--- src/rtl/obs_ovl_pkg.sv ---
// -----------------------------------------------------------------------------
// obs_ovl_pkg
// Shared definitions for the serial overlap accumulator of the OBS GF(2^m)
// multiplier datapath.
//   T1_SEL..T4_SEL : term-select tag values carried on in_sel
//   state_t        : collector FSM state (COLLECT, FULL)
//   res_w()        : combined result width for a sub-product width w (2w+1)
// -----------------------------------------------------------------------------
package obs_ovl_pkg;

  localparam logic [1:0] T1_SEL = 2'd0;
  localparam logic [1:0] T2_SEL = 2'd1;
  localparam logic [1:0] T3_SEL = 2'd2;
  localparam logic [1:0] T4_SEL = 2'd3;

  typedef enum logic {
    COLLECT = 1'b0,
    FULL    = 1'b1
  } state_t;

  function automatic int res_w(input int w);
    return 2 * w + 1;
  endfunction

endpackage

--- src/rtl/ovl_place.sv ---
// -----------------------------------------------------------------------------
// ovl_place
// Purely combinational placement of one sub-product term at its interleaved
// overlap position inside the (2W+1)-bit result.
//   T1[i] -> bit 2i, T2[i]/T3[i] -> bit 2i+1, T4[i] -> bit 2i+2
// Ports:
//   sel    in  2       term index (T1_SEL..T4_SEL)
//   data   in  W       term bits
//   placed out 2W+1    term shifted/interleaved into result position
// -----------------------------------------------------------------------------
module ovl_place
  import obs_ovl_pkg::*;
#(
  parameter int W = 59
) (
  input  logic [1:0]          sel,
  input  logic [W-1:0]        data,
  output logic [res_w(W)-1:0] placed
);

  always_comb begin
    // NOTE: every bit gets a default before the loop fills some of them, so
    // no path leaves placed unassigned and no latch is inferred.
    placed = '0;
    for (int i = 0; i < W; i++) begin
      case (sel)
        T1_SEL:         placed[2*i]   = data[i];
        T2_SEL, T3_SEL: placed[2*i+1] = data[i];
        default:        placed[2*i+2] = data[i];
      endcase
    end
  end

endmodule

--- src/rtl/overlap_accum_serial.sv ---
// -----------------------------------------------------------------------------
// overlap_accum_serial
// Serial overlap combiner: collects the four Karatsuba sub-products T1..T4 as
// tagged words on one bus (any order), XOR-accumulates each at its overlap
// position and hands the (2W+1)-bit result to a one-entry output register
// with a valid/ready handshake. If the output register is still occupied when
// a frame completes, the full result is parked in acc (state FULL) and input
// is stalled until it can move out.
//
// Optional feature (macro OVL_DUP_ERR_EN): a term whose tag was already seen
// in the current frame is consumed without being accumulated and dup_err
// pulses for one cycle. Without the macro a repeated term is XORed in again
// and dup_err is tied 0.
//
// Ports:
//   clk, rst   clock (rising edge), asynchronous active-high reset
//   clr        synchronous abort of the frame being collected
//   in_valid / in_ready / in_sel[SEL_W] / in_data[W]   term input
//   out_valid / out_ready / out_data[2W+1]             result output
//   dup_err    one-cycle duplicate-term pulse
// -----------------------------------------------------------------------------
module overlap_accum_serial
  import obs_ovl_pkg::*;
#(
  parameter int W     = 59,
  parameter int SEL_W = 2
) (
  input  logic                clk,
  input  logic                rst,
  input  logic                clr,
  input  logic                in_valid,
  output logic                in_ready,
  input  logic [SEL_W-1:0]    in_sel,
  input  logic [W-1:0]        in_data,
  output logic                out_valid,
  input  logic                out_ready,
  output logic [res_w(W)-1:0] out_data,
  output logic                dup_err
);

  localparam int OW = res_w(W);

  state_t          state, state_n;
  logic [OW-1:0]   acc, acc_n;
  logic [3:0]      mask, mask_n;
  logic [OW-1:0]   placed;
  logic [OW-1:0]   contrib;
  logic [OW-1:0]   acc_sum;
  logic [3:0]      onehot;
  logic [3:0]      mask_sum;
  logic            accept;
  logic            out_free;
  logic            load;
  logic [OW-1:0]   load_data;

  ovl_place #(.W(W)) u_place (
    .sel    (in_sel),
    .data   (in_data),
    .placed (placed)
  );

  assign in_ready = (state == COLLECT) && !clr;
  assign accept   = in_valid && in_ready;
  assign onehot   = 4'b0001 << in_sel;
  assign mask_sum = mask | onehot;
  // The output register can take a new result if empty or draining this cycle.
  assign out_free = !out_valid || out_ready;

`ifdef OVL_DUP_ERR_EN
  logic dup;
  assign dup     = accept && mask[in_sel];
  assign contrib = dup ? '0 : placed;

  always_ff @(posedge clk or posedge rst) begin
    if (rst) dup_err <= 1'b0;
    else     dup_err <= dup;
  end
`else
  assign contrib = placed;
  assign dup_err = 1'b0;
`endif

  assign acc_sum = acc ^ contrib;

  always_comb begin
    state_n   = state;
    acc_n     = acc;
    mask_n    = mask;
    load      = 1'b0;
    load_data = acc;
    if (clr) begin
      // Abort wins over everything, including a parked result in FULL.
      state_n = COLLECT;
      acc_n   = '0;
      mask_n  = '0;
    end else begin
      case (state)
        COLLECT: begin
          if (accept) begin
            if (mask_sum == 4'hF) begin
              if (out_free) begin
                load      = 1'b1;
                load_data = acc_sum;
                acc_n     = '0;
                mask_n    = '0;
              end else begin
                acc_n   = acc_sum;
                mask_n  = mask_sum;
                state_n = FULL;
              end
            end else begin
              acc_n  = acc_sum;
              mask_n = mask_sum;
            end
          end
        end
        FULL: begin
          if (out_free) begin
            load      = 1'b1;
            load_data = acc;
            acc_n     = '0;
            mask_n    = '0;
            state_n   = COLLECT;
          end
        end
        default: state_n = COLLECT;
      endcase
    end
  end

  // NOTE: sequential state uses non-blocking assignments so every register
  // samples the pre-edge values regardless of block evaluation order.
  always_ff @(posedge clk or posedge rst) begin
    if (rst) begin
      state <= COLLECT;
      acc   <= '0;
      mask  <= '0;
    end else begin
      state <= state_n;
      acc   <= acc_n;
      mask  <= mask_n;
    end
  end

  // One-entry output register: reload has priority, so drain and reload in
  // the same cycle yields back-to-back results.
  always_ff @(posedge clk or posedge rst) begin
    if (rst) begin
      out_valid <= 1'b0;
      out_data  <= '0;
    end else if (load) begin
      out_valid <= 1'b1;
      out_data  <= load_data;
    end else if (out_ready) begin
      out_valid <= 1'b0;
    end
  end

endmodule
--- config.mk ---
export PLATFORM = ihp-sg13g2
export DESIGN_NAME = overlap_accum_serial
export DESIGN_NICKNAME = d
export VERILOG_FILES = /design/src/rtl/obs_ovl_pkg.sv /design/src/rtl/ovl_place.sv /design/src/rtl/overlap_accum_serial.sv
export SDC_FILE = /design/constraint.sdc
export NUM_CORES = 1
export LEC_CHECK = 0
export BUFFER_PORTS_ARGS = -buffer_cell sg13g2_buf_2
export CAP_MARGIN = 40
export CORE_UTILIZATION = 40
export DETAILED_ROUTE_END_ITERATION = 16
export PLACE_DENSITY = 0.7
export SLEW_MARGIN = 20
export SYNTH_ARGS = -nofsm -noshare
export SYNTH_HDL_FRONTEND = slang
export SYNTH_HIERARCHICAL = 1
export SYNTH_SLANG_ARGS = --single-unit
--- constraint.sdc ---
create_clock -name clk -period 5.1 [get_ports clk]
set_clock_uncertainty 0.15 [all_clocks]
set_input_delay 1.02 -clock clk [delete_from_list [all_inputs] [get_ports clk]]
set_output_delay 1.02 -clock clk [all_outputs]
set_load 0.01 [all_outputs]
# After elaboration in Yosys (flattened, before gate mapping)
# Cells that the tools add are included.
# totals
out_inout_bits	122
ff_bits	244
# classes
bitwise	3
n_eq_ne	5
reduce_logical	10
n_mux	206
shifts	1
# op_table
op	n
$mux W119	9
$pmux W119 S2	2
$mux W1	187
$xor A119 B119 Y119	1
$mux W4	5
$pmux W4 S2	1
$eq A4 B4 Y1 const B	1
$or A4 B4 Y4	1
$pmux W1 S2	2
$shl A1 B2 Y4 const A	1
$ne A3 B2 Y1 const B	1
$ne A3 B3 Y1 const B	1
$reduce_or A3 Y1	1
$eq A2 B1 Y1 const B	1
$eq A2 B2 Y1 const B	1
$logic_and A1 B1 Y1	2
$logic_not A1 Y1	2
$logic_not A2 Y1	1
$reduce_and A2 Y1	1
$reduce_bool A2 Y1	1
$reduce_or A2 Y1	1
$logic_or A1 B1 Y1	1
$not A1 Y1	1

# Longest topological paths before layout
# Gate-level depths: netlist of the first run.
# logic_depth
word_depth	10
ltp_mapped	11

# Hierarchy
# The synthesis of the first run kept the hierarchy.
# modules_own_cells
module	seq_area_each_um2	n_inst	area_each_um2	cells_per_inst
overlap_accum_serial	11953.3	1	26039.4	1589
ovl_place	0.0	1	2155.5	265

# Least setup slack after synthesis of the first run
# OpenSTA, ideal clock, no wires.
# synth_timing
path_kind	input to output
startpoint	input port clr
endpoint	output port in_ready
required_time_ns	3.930
setup_slack_ns	2.362
n_path_buf	4
arrival_time_ns	1.568
stages	6
cell_sequence	buf_2 > or2_1 > buf_4 > inv_2 > buf_2 > buf_2
# synth_between
elab_chain_len	2
# synth_lines
element	line	text
start: declaration	overlap_accum_serial.sv:30	input logic clr,
$logic_not A1 Y1	overlap_accum_serial.sv:62	assign in_ready = (state == COLLECT) && !clr;
$logic_and A1 B1 Y1	overlap_accum_serial.sv:62	
end: declaration	overlap_accum_serial.sv:32	output logic in_ready,
# Every way passes these cells.

# Final worst setup path of the first run
# layout_timing
startpoint	input port in_sel[0]
endpoint	register out_data[75]
# layout_between
elab_chain_len	9
word_cells_on_any_way	17
cone_classes	eq/ne: 3; shift: 1; mux: 10; bitwise: 2; reduce/logical: 1
# layout_lines
element	line	text
start: declaration	overlap_accum_serial.sv:33	input logic [SEL_W-1:0] in_sel,
$eq A2 B1 Y1 / $eq A2 B2 Y1 (equally long branches)	ovl_place.sv:26	case (sel)
$reduce_or A2 Y1 *	--	
$mux W1 *	ovl_place.sv:26	
via contrib[75]	overlap_accum_serial.sv:47	logic [OW-1:0] contrib;
$xor A119 B119 Y119 *	overlap_accum_serial.sv:83	assign acc_sum = acc ^ contrib;
$mux W119 *	overlap_accum_serial.sv:101	if (out_free) begin
$mux W119 *	overlap_accum_serial.sv:100	if (mask_sum == 4'hF) begin
$mux W119 *	overlap_accum_serial.sv:99	if (accept) begin
$pmux W119 S2 *	overlap_accum_serial.sv:97	case (state)
$mux W119 *	overlap_accum_serial.sv:91	if (clr) begin
end signal: assignment	overlap_accum_serial.sv:153	out_data <= load_data;
end: declaration	overlap_accum_serial.sv:37	output logic [res_w(W)-1:0] out_data,
# The timed path passes the listed nets; every way through them passes the cells marked *.
# A chain may end at the register's enable or synchronous reset.

==> results.ini, run 1 <==
[outcome]
status=finished, final reports clean

[cells_and_area]
fillCellCount=4103
drive_gt1_share_pct=10.6
antennaDiodeCount=0
fin_nets=2255
syn_to_final_growth_pct=13.7

[floorplan]
core-area_um2=69100
fp.dieH_um=301
dieArea_um2=90300
initial_core_util_pct=40.8
rows=69
die_x_um=301
taps=0
io_pins=188

[clocking]
h-tree-depth=3
post_cts_resized=0
clockBufferDepth=3
cts.sink_count=244
cts_tree=built
path_clk_slew_ns=0.03
postCtsHoldBufs=0
clock_latency_ns=0.30
numCtsBuffers=40
root_buffer=buf_8
post-cts-setup-buffers=0

[setup_path]
cp-end-kind=register
critPathMaxFanout=8
worstPathCellList=buf_2 > buf_1 > buf_1 > xor2_1 > buf_1 > buf_1 > buf_1 > and2_1 > nand4_1 > a21oi_1 > xnor2_1 > mux2_1
slowest_stage=xor2_1
worstPathRequired_ns=5.12
worst-path-buf-inv=6
crit_family=buffers and inverters
crit_arrival_ns=3.12
cp_slowest_stage_delay_ns=0.33
cp_common_cell=buf_1
crit_path_start_kind=input pin
worstSetupPathType=in2reg

[sta]
rsz0062_at_grt=false
tns_ns=0
max_freq_mhz=323
fin_crit_ns=3.10
drv_fanout=0
post-route-period-util_pct=60.8
setup_viol=0
tightest_slew_ns=0.467
final_max_slew_viol_count=0
relSlewSlack_pct=81.4
hold_viol_final=0

[synthesis]
synth_ff_type=dfrbpq_1
yosysMostFrequentCell=o21ai_1
synth_top_area_share_pct=42.4
yosys.area.top_type=dfrbpq_1
ys_top_cells_by_area=dfrbpq_1 (42%), o21ai_1 (9.3%), mux2_1 (6.2%)
ys_types=32
yosys-top-cells-count=o21ai_1 (290), dfrbpq_1 (244), inv_1 (190)
ys_seq_area_share_pct=42.4
yosys_warnings=4
syn_area_um2=28200
syn_area_per_cell_um2=15.2
syn_nets=1920
synth-seq-cells=244
postSynthCellCount=1854

[routing]
metal3_length_um=29600
num_vias=15000
drc=0
dr_wl_metal4_um=2970
wl_per_cell_um=30.7
via_per_inst=6.84
wl_metal2_um=34600
routed_wl_um=67300
ant_nets=0
drtIter0Drc=1107
dr.pass1.iters=5

[power]
p_leak_nw=2480
power.density_nw_per_um2=173
power.total_mw=5.54
vdd_ir_drop_max_v=0.00275

[place]
numPortBuffers=186
dp_hpwl_um=52500
gp_congestion=0.510

[global_route]
grt_pass1_vias=15000
grt_pass1_wl_um=104000
track_usage_pct=9.54
grt_antenna_before_repair=0
grt_overflow=0
grt_max_degree=9

[job]
drv_cap=0

[min_path]
hp-class=reg2reg

-- placed cells by master (no fill, tap or decap), drive strengths merged, types with 8 or more instances in the layout --
| cell | count |
|---|---|
| a22oi | 24 |
| nand2 | 13 |
| nor3 | 152 |
| inv | 192 |
| a21o | 27 |
| buf | 524 |
| o21ai | 290 |
| a21oi | 130 |
| nor2b | 9 |
| xnor2 | 96 |
| mux2 | 97 |
| and4 | 105 |
| nand3 | 58 |
| a221oi | 8 |
| and2 | 60 |
| nand4 | 105 |
| nand2b | 11 |
| nor4 | 30 |
| dfrbpq | 244 |
-- metrics by stage --
stage	worst slack, ns	hold WS [ns]	util, %	area [um^2]	cells
floorplan	1.63	0.121	-	28200	1854
global placement	1.79	0.131	44.0	30400	2147
detailed placement	1.71	0.144	44.0	30400	2147
CTS	2.03	0.152	46.4	32100	2189
global route	1.82	0.164	46.4	32100	2189
finish	2.00	0.157	46.4	32100	2189
-- cells by family (layout without fill, tap and decap cells) --
family	Yosys count	after routing	share of synthesized area, %
AND/OR/NAND/NOR	555	555	20.7
XOR/XNOR	97	97	4.99
AO/OA/AOI/OAI	479	479	16.1
buffers and inverters	381	716	9.55
other	1	1	0.0257
flip-flops	244	244	42.4
multiplexers	97	97	6.24
-- final timing paths --
path / cells past startpoint / end / start / slack, ns
min in group asynchronous: 2 / acc[18] / rst / 0.84
max in group asynchronous: 7 / acc[53] / rst / 2.83
hold reg to reg: 2 / mask[3] / mask[3] / 0.16
setup / recovery: 12 / out_data[75] / in_sel[0] / 2.00
setup reg to reg: 12 / out_data[14] / state / 2.66
hold / removal: 2 / mask[3] / mask[3] / 0.16
-- final cells by class --
class	instances	area [um^2]	share of cell area, %
repair buffers	483	3840	12.0
inverters	191	1040	3.25
multi-input cells	1228	13500	42.2
clock inverters	1	10.9	0.0340
flip-flops and latches	244	12000	37.3
tie cells	1	7.26	0.0226
clock buffers	41	1660	5.19
-- sequential cells by signal, summed over array words and instances, names as in the netlist --
name	cells
acc	119
out_valid	1
state	1
mask	4
out_data	119
-- power breakdown --
group / switching, mW / internal [mW]
Clock: 0.599 / 1.04
Combinational: 0.473 / 0.354
Sequential: 0.0940 / 2.98
-- layer usage --
layer / track usage, % / vias up / part of all wire, %
Metal2: 23.9 / 6915 / 51
Metal4: 0.123 / 8 / 4.4
Metal3: 15.0 / 571 / 44
Metal1: - / 7468 / -
Metal5: 0 / - / 0.033
-- worst reg2reg max path: stages, from the launching register on --
cell,delay [ns]
dfrbpq_1,0.20
or2_1,0.19
inv_2,0.11
buf_1,0.19
buf_1,0.22
buf_1,0.19
buf_1,0.19
buf_1,0.18
buf_1,0.19
nand4_1,0.14
a21oi_1,0.11
xnor2_1,0.13
mux2_1,0.12
(Power assumes the default switching activity.)
==> run 2, diff against run 1 <==
Settings changed: PLACE_DENSITY 0.7 to 0.68.
Clock period 5.1 ns to 3.2 ns, I/O delays scaled along.
==> run 2 against run 1 <==
Global-route usage shrank 0.13 points. Combinational power grew 61%. Non-clock buffer count grew 11. Cell count grew 0.50%. Hold slack gained 0.0060 ns. Flip-flop and latch count is the same. Total power grew 59%. Sequential power grew 59%. Die area is the same. Critical path type unchanged. Critical endpoint is now out_data[1]. Largest cell class unchanged.
==> results.ini, run 2 (synthesized netlist as in run 1, its figures left out) <==
[cells_and_area]
final_cell_area_um2=32200  ; +0.41%
fillCellCount=4124  ; +0.51%
syn_to_final_growth_pct=14.2
finalNonFillerCells=2200  ; +0.50%
final_common_cell=o21ai_1
final_core_util_pct=46.6  ; +0.19 points
fin_nets=2266  ; +0.49%
antennaDiodeCount=0  ; unchanged
drive_gt1_share_pct=11.4  ; +0.76 points
layout_common_cells=o21ai_1 (290), buf_1 (289), dfrbpq_1 (244)
reg_top3=acc x119, out_data x119, mask x4

[place]
gp_congestion=0.521  ; +2.2%
dp_hpwl_um=51900  ; -0.98%
numPortBuffers=186  ; unchanged
dpl_cell_area_um2=30500  ; +0.44%
place_inst=2158  ; +0.51%

[setup_path]
crit_arrival_ns=2.42  ; -0.70 ns
worstPathCellList=buf_2 > buf_1 > mux2_1 > nand4_1 > a21o_1 > nand2_2 > buf_2 > buf_1 > mux2_1
worstPathRequired_ns=3.23  ; -1.89 ns
cp_slowest_stage_delay_ns=0.26  ; -0.07 ns
slowest_stage=a21o_1
worstSetupPathType=in2reg
cp-end-kind=register
crit_path_start_kind=input pin
critPathMaxFanout=8  ; unchanged

[routing]
via_per_inst=6.80  ; -0.47%
routed_wl_um=66300  ; -1.4%
wl_per_cell_um=30.1  ; -1.9%
drc=0  ; unchanged
drtIter0Drc=1046  ; -5.5%
dr.pass1.iters=4  ; -1
metal3_length_um=29200  ; -1.4%
wl_metal2_um=34200  ; -1.1%
dr_wl_metal4_um=2860  ; -3.8%
ant_nets=0  ; unchanged
num_vias=15000  ; +0.027%

[sta]
final_max_slew_viol_count=0  ; unchanged
post-route-period-util_pct=74.9
setup_viol=0  ; unchanged
hold_viol_final=0  ; unchanged
max_freq_mhz=417
relSlewSlack_pct=81.5  ; +0.17 points
drv_fanout=0  ; unchanged
tightest_slew_ns=0.463  ; -0.00427 ns
tns_ns=0  ; unchanged
fin_crit_ns=2.40
rsz0062_at_grt=false

[floorplan]
io_pins=188  ; unchanged
dieArea_um2=90300  ; unchanged
initial_core_util_pct=40.8  ; unchanged
taps=0  ; unchanged
core-area_um2=69100  ; unchanged
fp.dieH_um=301  ; unchanged
die_x_um=301  ; unchanged
rows=69  ; unchanged

[global_route]
track_usage_pct=9.41  ; -0.13 points
grt_overflow=0  ; unchanged
grt_max_degree=9  ; unchanged
grt_pass1_wl_um=102000  ; -1.8%
grt_antenna_before_repair=0  ; unchanged
grt_pass1_vias=14900  ; -0.75%

[clocking]
cts.sink_count=244  ; unchanged
postCtsHoldBufs=0  ; unchanged
clockBufferDepth=3  ; unchanged
numCtsBuffers=40  ; unchanged
cts_tree=built
post_cts_resized=0  ; unchanged
path_clk_slew_ns=0.02  ; about the same
root_buffer=buf_8
h-tree-depth=3  ; unchanged
clock_latency_ns=0.30  ; about the same
post-cts-setup-buffers=0  ; unchanged

[power]
power.total_mw=8.81  ; +59%
netSwitchingFraction_pct=20.8  ; -0.26 points
vdd_ir_drop_max_v=0.00450  ; +64%
p_int_mw=6.97  ; +59%
power.density_nw_per_um2=274  ; +58%
p_leak_nw=2480  ; -0.35%
combinationalPowerShare_pct=15.1  ; +0.2 points
power.switching_mw=1.83  ; +57%
power_frac_seq_pct=55.6  ; +0.2 points
power_frac_clock_pct=29.3  ; -0.3 points

[outcome]
status=finished, final reports clean

[min_path]
hp-class=reg2reg

[job]
drv_cap=0  ; unchanged

[run 2: changes by cell type in the layout (fill, tap and decap cells not counted)]
cell / before / now
buf_2: 187 / 203
buf_4: 0 / 1
buf_1: 296 / 289
buf_8: 9 / 10
[run 2: cell type report]
class | instances | area (um^2) | share of cell area [%]
clock buffers | 41 | 1660 | 5.17
clock inverters | 1 | 10.9 | 0.0338
inverters | 191 | 1040 | 3.24
multi-input cells | 1228 | 13500 | 42.1
flip-flops and latches | 244 | 12000 | 37.1
tie cells | 1 | 7.26 | 0.0225
repair buffers | 494 | 3980 | 12.4
[run 2: metal layers]
metal   GRT usage, %  part of all wire, %
Metal5             0                0.018
Metal4        0.0472                  4.3
Metal3          14.8                   44
Metal2          23.6                   52
[run 2: through the flow]
stage	setup WS, ns	hold WS [ns]
after floorplan	0.114	0.121
after global placement	0.658	0.147
after detailed placement	0.513	0.156
after CTS	0.830	0.165
after global routing	0.725	0.171
final	0.804	0.163
[run 2: critical path, delay by kind of cell]
kind	cells	cell delay (ns)
AO/OA/AOI/OAI	1	0.26
buffers and inverters	4	0.72
multiplexers	2	0.39
AND/OR/NAND/NOR	2	0.42
[run 2: path summary, 6_finish.rpt]
kind | start | to | slack (ns) | cells past startpoint
min reg2reg | out_data[65] | out_data[65] | 0.16 | 1
max reg2reg | out_valid | out_data[1] | 1.12 | 7
min | out_data[65] | out_data[65] | 0.16 | 1
max in group asynchronous | rst | acc[71] | 1.61 | 6
max | in_sel[0] | out_data[1] | 0.80 | 9
min in group asynchronous | rst | out_data[11] | 0.50 | 2
[run 2: power groups by stage]
stage / clock network (mW) / logic (mW) / registers [mW]
floorplan: 0 / 0.748 / 4.97
global placement: 0 / 1.30 / 4.92
detailed placement: 0 / 1.33 / 4.93
CTS: 2.61 / 1.34 / 4.90
global route: 2.72 / 1.47 / 4.93
finish: 2.58 / 1.33 / 4.89
==> run 3, diff against run 2 <==
Settings changed: PLACE_DENSITY 0.68 to 0.7.
Clock period 3.2 ns to 2.2 ns, I/O delays scaled along.
==> run 3 against run 2 <==
Largest power group unchanged. Global-route usage up 0.30 points. Cell count up 4.0%. Highest routed layer unchanged. Via count up 2.9%. Combinational power up 50%. Sequential power up 46%.
==> results.ini, run 3 (synthesized netlist as in run 1, its figures left out) <==
[global_route]
grt_use_metal2_pct=24.1  ; +0.45 points
busiest_layer=Metal2
grtUsagemetal3_pct=15.2  ; +0.38 points
grt_antenna_before_repair=0  ; unchanged
grt_pass1_wl_um=105000  ; +3.2%
track_usage_pct=9.72  ; +0.30 points
grt_overflow=0  ; unchanged
grt_use_metal4_pct=0.477  ; +0.43 points
grt_pass1_vias=15300  ; +3.0%
grt_max_degree=9  ; unchanged

[floorplan]
initial_core_util_pct=40.8  ; unchanged
fp.dieH_um=301  ; unchanged
die_x_um=301  ; unchanged
rows=69  ; unchanged
io_pins=188  ; unchanged
core-area_um2=69100  ; unchanged
dieArea_um2=90300  ; unchanged
taps=0  ; unchanged

[power]
netSwitchingFraction_pct=20.9  ; +0.072 points
power.switching_mw=2.69  ; +47%
combinationalPowerShare_pct=15.4  ; +0.3 points
power.density_nw_per_um2=387  ; +41%
vdd_ir_drop_max_v=0.00828  ; +84%
p_leak_nw=2430  ; -1.9%
power_frac_seq_pct=55.4  ; -0.2 points
power_frac_clock_pct=29.2  ; about the same
p_int_mw=10.2  ; +46%

[sta]
fin_crit_ns=1.95
final_max_slew_viol_count=0  ; unchanged
relSlewSlack_pct=81.6  ; about the same
hold_viol_final=0  ; unchanged
holdWs_ns=0.162  ; -0.000445 ns
post-route-period-util_pct=88.7
setup_viol=0  ; unchanged
rsz0062_at_grt=false
drv_fanout=0  ; unchanged
tightest_slew_ns=0.462  ; -0.000343 ns
max_freq_mhz=513

[min_path]
min_from=out_data[63]
min_to=out_data[63]
hp-class=reg2reg
min_path_cells=1  ; unchanged

[clocking]
numCtsBuffers=40  ; unchanged
clockBufferDepth=3  ; unchanged
clock_latency_ns=0.30  ; about the same
post-cts-setup-buffers=0  ; unchanged
root_buffer=buf_8
cts_tree=built
h-tree-depth=3  ; unchanged
path_clk_slew_ns=0.02  ; about the same
cts.sink_count=244  ; unchanged
post_cts_resized=0  ; unchanged
postCtsHoldBufs=0  ; unchanged

[cells_and_area]
layout_common_cells=buf_1 (325), o21ai_1 (290), dfrbpq_1 (244)
syn_to_final_growth_pct=18.1
drive_gt1_share_pct=13.2  ; +1.8 points
antennaDiodeCount=0  ; unchanged
final_common_cell=buf_1
fillCellCount=4050  ; -1.8%
finalNonFillerCells=2288  ; +4.0%
reg_top3=acc x119, out_data x119, mask x4
fin_nets=2354  ; +3.9%

[setup_path]
r2r_cells=9  ; +2
cp-end-kind=output pin
worstReg2RegStart=state
crit_arrival_ns=1.36  ; -1.06 ns
crit_path_start_kind=input pin
critPathMaxFanout=8  ; unchanged
worstPathCellList=buf_2 > or2_1 > inv_2 > buf_8 > buf_2 > buf_2
cp_common_cell=buf_2
r2r_setup_slack_ns=0.30  ; -0.82 ns
slowest_stage=inv_2
worstPathRequired_ns=1.61  ; -1.62 ns
r2r-end=out_data[52]
worstSetupPathType=in2out
cp_slowest_stage_delay_ns=0.25  ; about the same

[job]
drv_cap=0  ; unchanged

[place]
place_inst=2246  ; +4.1%
numPortBuffers=186  ; unchanged
gp_congestion=0.515  ; -1.1%
dp_hpwl_um=53700  ; +3.4%

[routing]
ant_nets=0  ; unchanged
wl_per_cell_um=30.0  ; -0.49%
dr.pass1.iters=7  ; +3
routed_wl_um=68600  ; +3.5%
via_per_inst=6.73  ; -1.1%
num_vias=15400  ; +2.9%
drc=0  ; unchanged
drtIter0Drc=1081  ; +3.3%

[outcome]
status=finished, final reports clean

run 3: cell types whose count changed in the layout (fill, tap and decap cells not counted), sizes merged:
cell	delta
buf	+88
run 3: layout make-up:
cell class	instances	area [um^2]	share of cell area, %
Clock buffer	41	1660	5.00
Clock inverter	1	10.9	0.0327
Inverter	191	1050	3.14
Multi-Input combinational cell	1228	13500	40.7
Sequential cell	244	12000	35.9
Tie cell	1	7.26	0.0218
Timing Repair Buffer	582	5080	15.2
run 3: how the worst max path moves through the flow:
stage | startpoint | end | slack, ns | depth (start not counted)
final | clr | in_ready | 0.25 | 6
after global routing | state | out_data[52] | 0.14 | 9
after CTS | state | in_ready | 0.22 | 5
after detailed placement | clr | out_data[59] | -0.06 | 10
after global placement | clr | out_data[15] | 0.09 | 9
after floorplan | rst | acc[0] | 0.33 | 1
run 3: worst max-delay path: cells and delay by family:
family / cells / cell delay [ns]
and+or+nand+nor: 1 / 0.20
buffers and inverters: 5 / 0.71
run 3: power by group through the flow:
stage | registers (mW) | clock network, mW | logic [mW]
finish | 7.13 | 3.76 | 1.99
global route | 7.19 | 3.95 | 2.20
CTS | 7.14 | 3.78 | 2.00
detailed placement | 7.18 | 0 | 1.99
global placement | 7.17 | 0 | 1.94
floorplan | 7.20 | 0 | 1.09
run 3: routing by layer:
layer	wire [um]	part of all wire [%]
Metal5	20	0.029
Metal4	3910	5.7
Metal3	29900	44
Metal2	34800	51
run 3: stage by stage:
| step | total power [mW] | TNS [ns] | area, um^2 | util [%] | setup slack (ns) |
|---|---|---|---|---|---|
| floorplan | 8.29 | 0 | 28200 | - | 0.328 |
| global placement | 9.10 | 0 | 31600 | 45.7 | 0.0884 |
| detailed placement | 9.17 | -0.394 | 31600 | 45.8 | -0.0614 |
| CTS | 12.9 | 0 | 33300 | 48.2 | 0.219 |
| global route | 13.3 | 0 | 33300 | 48.2 | 0.136 |
| finish | 12.9 | 0 | 33300 | 48.2 | 0.249 |
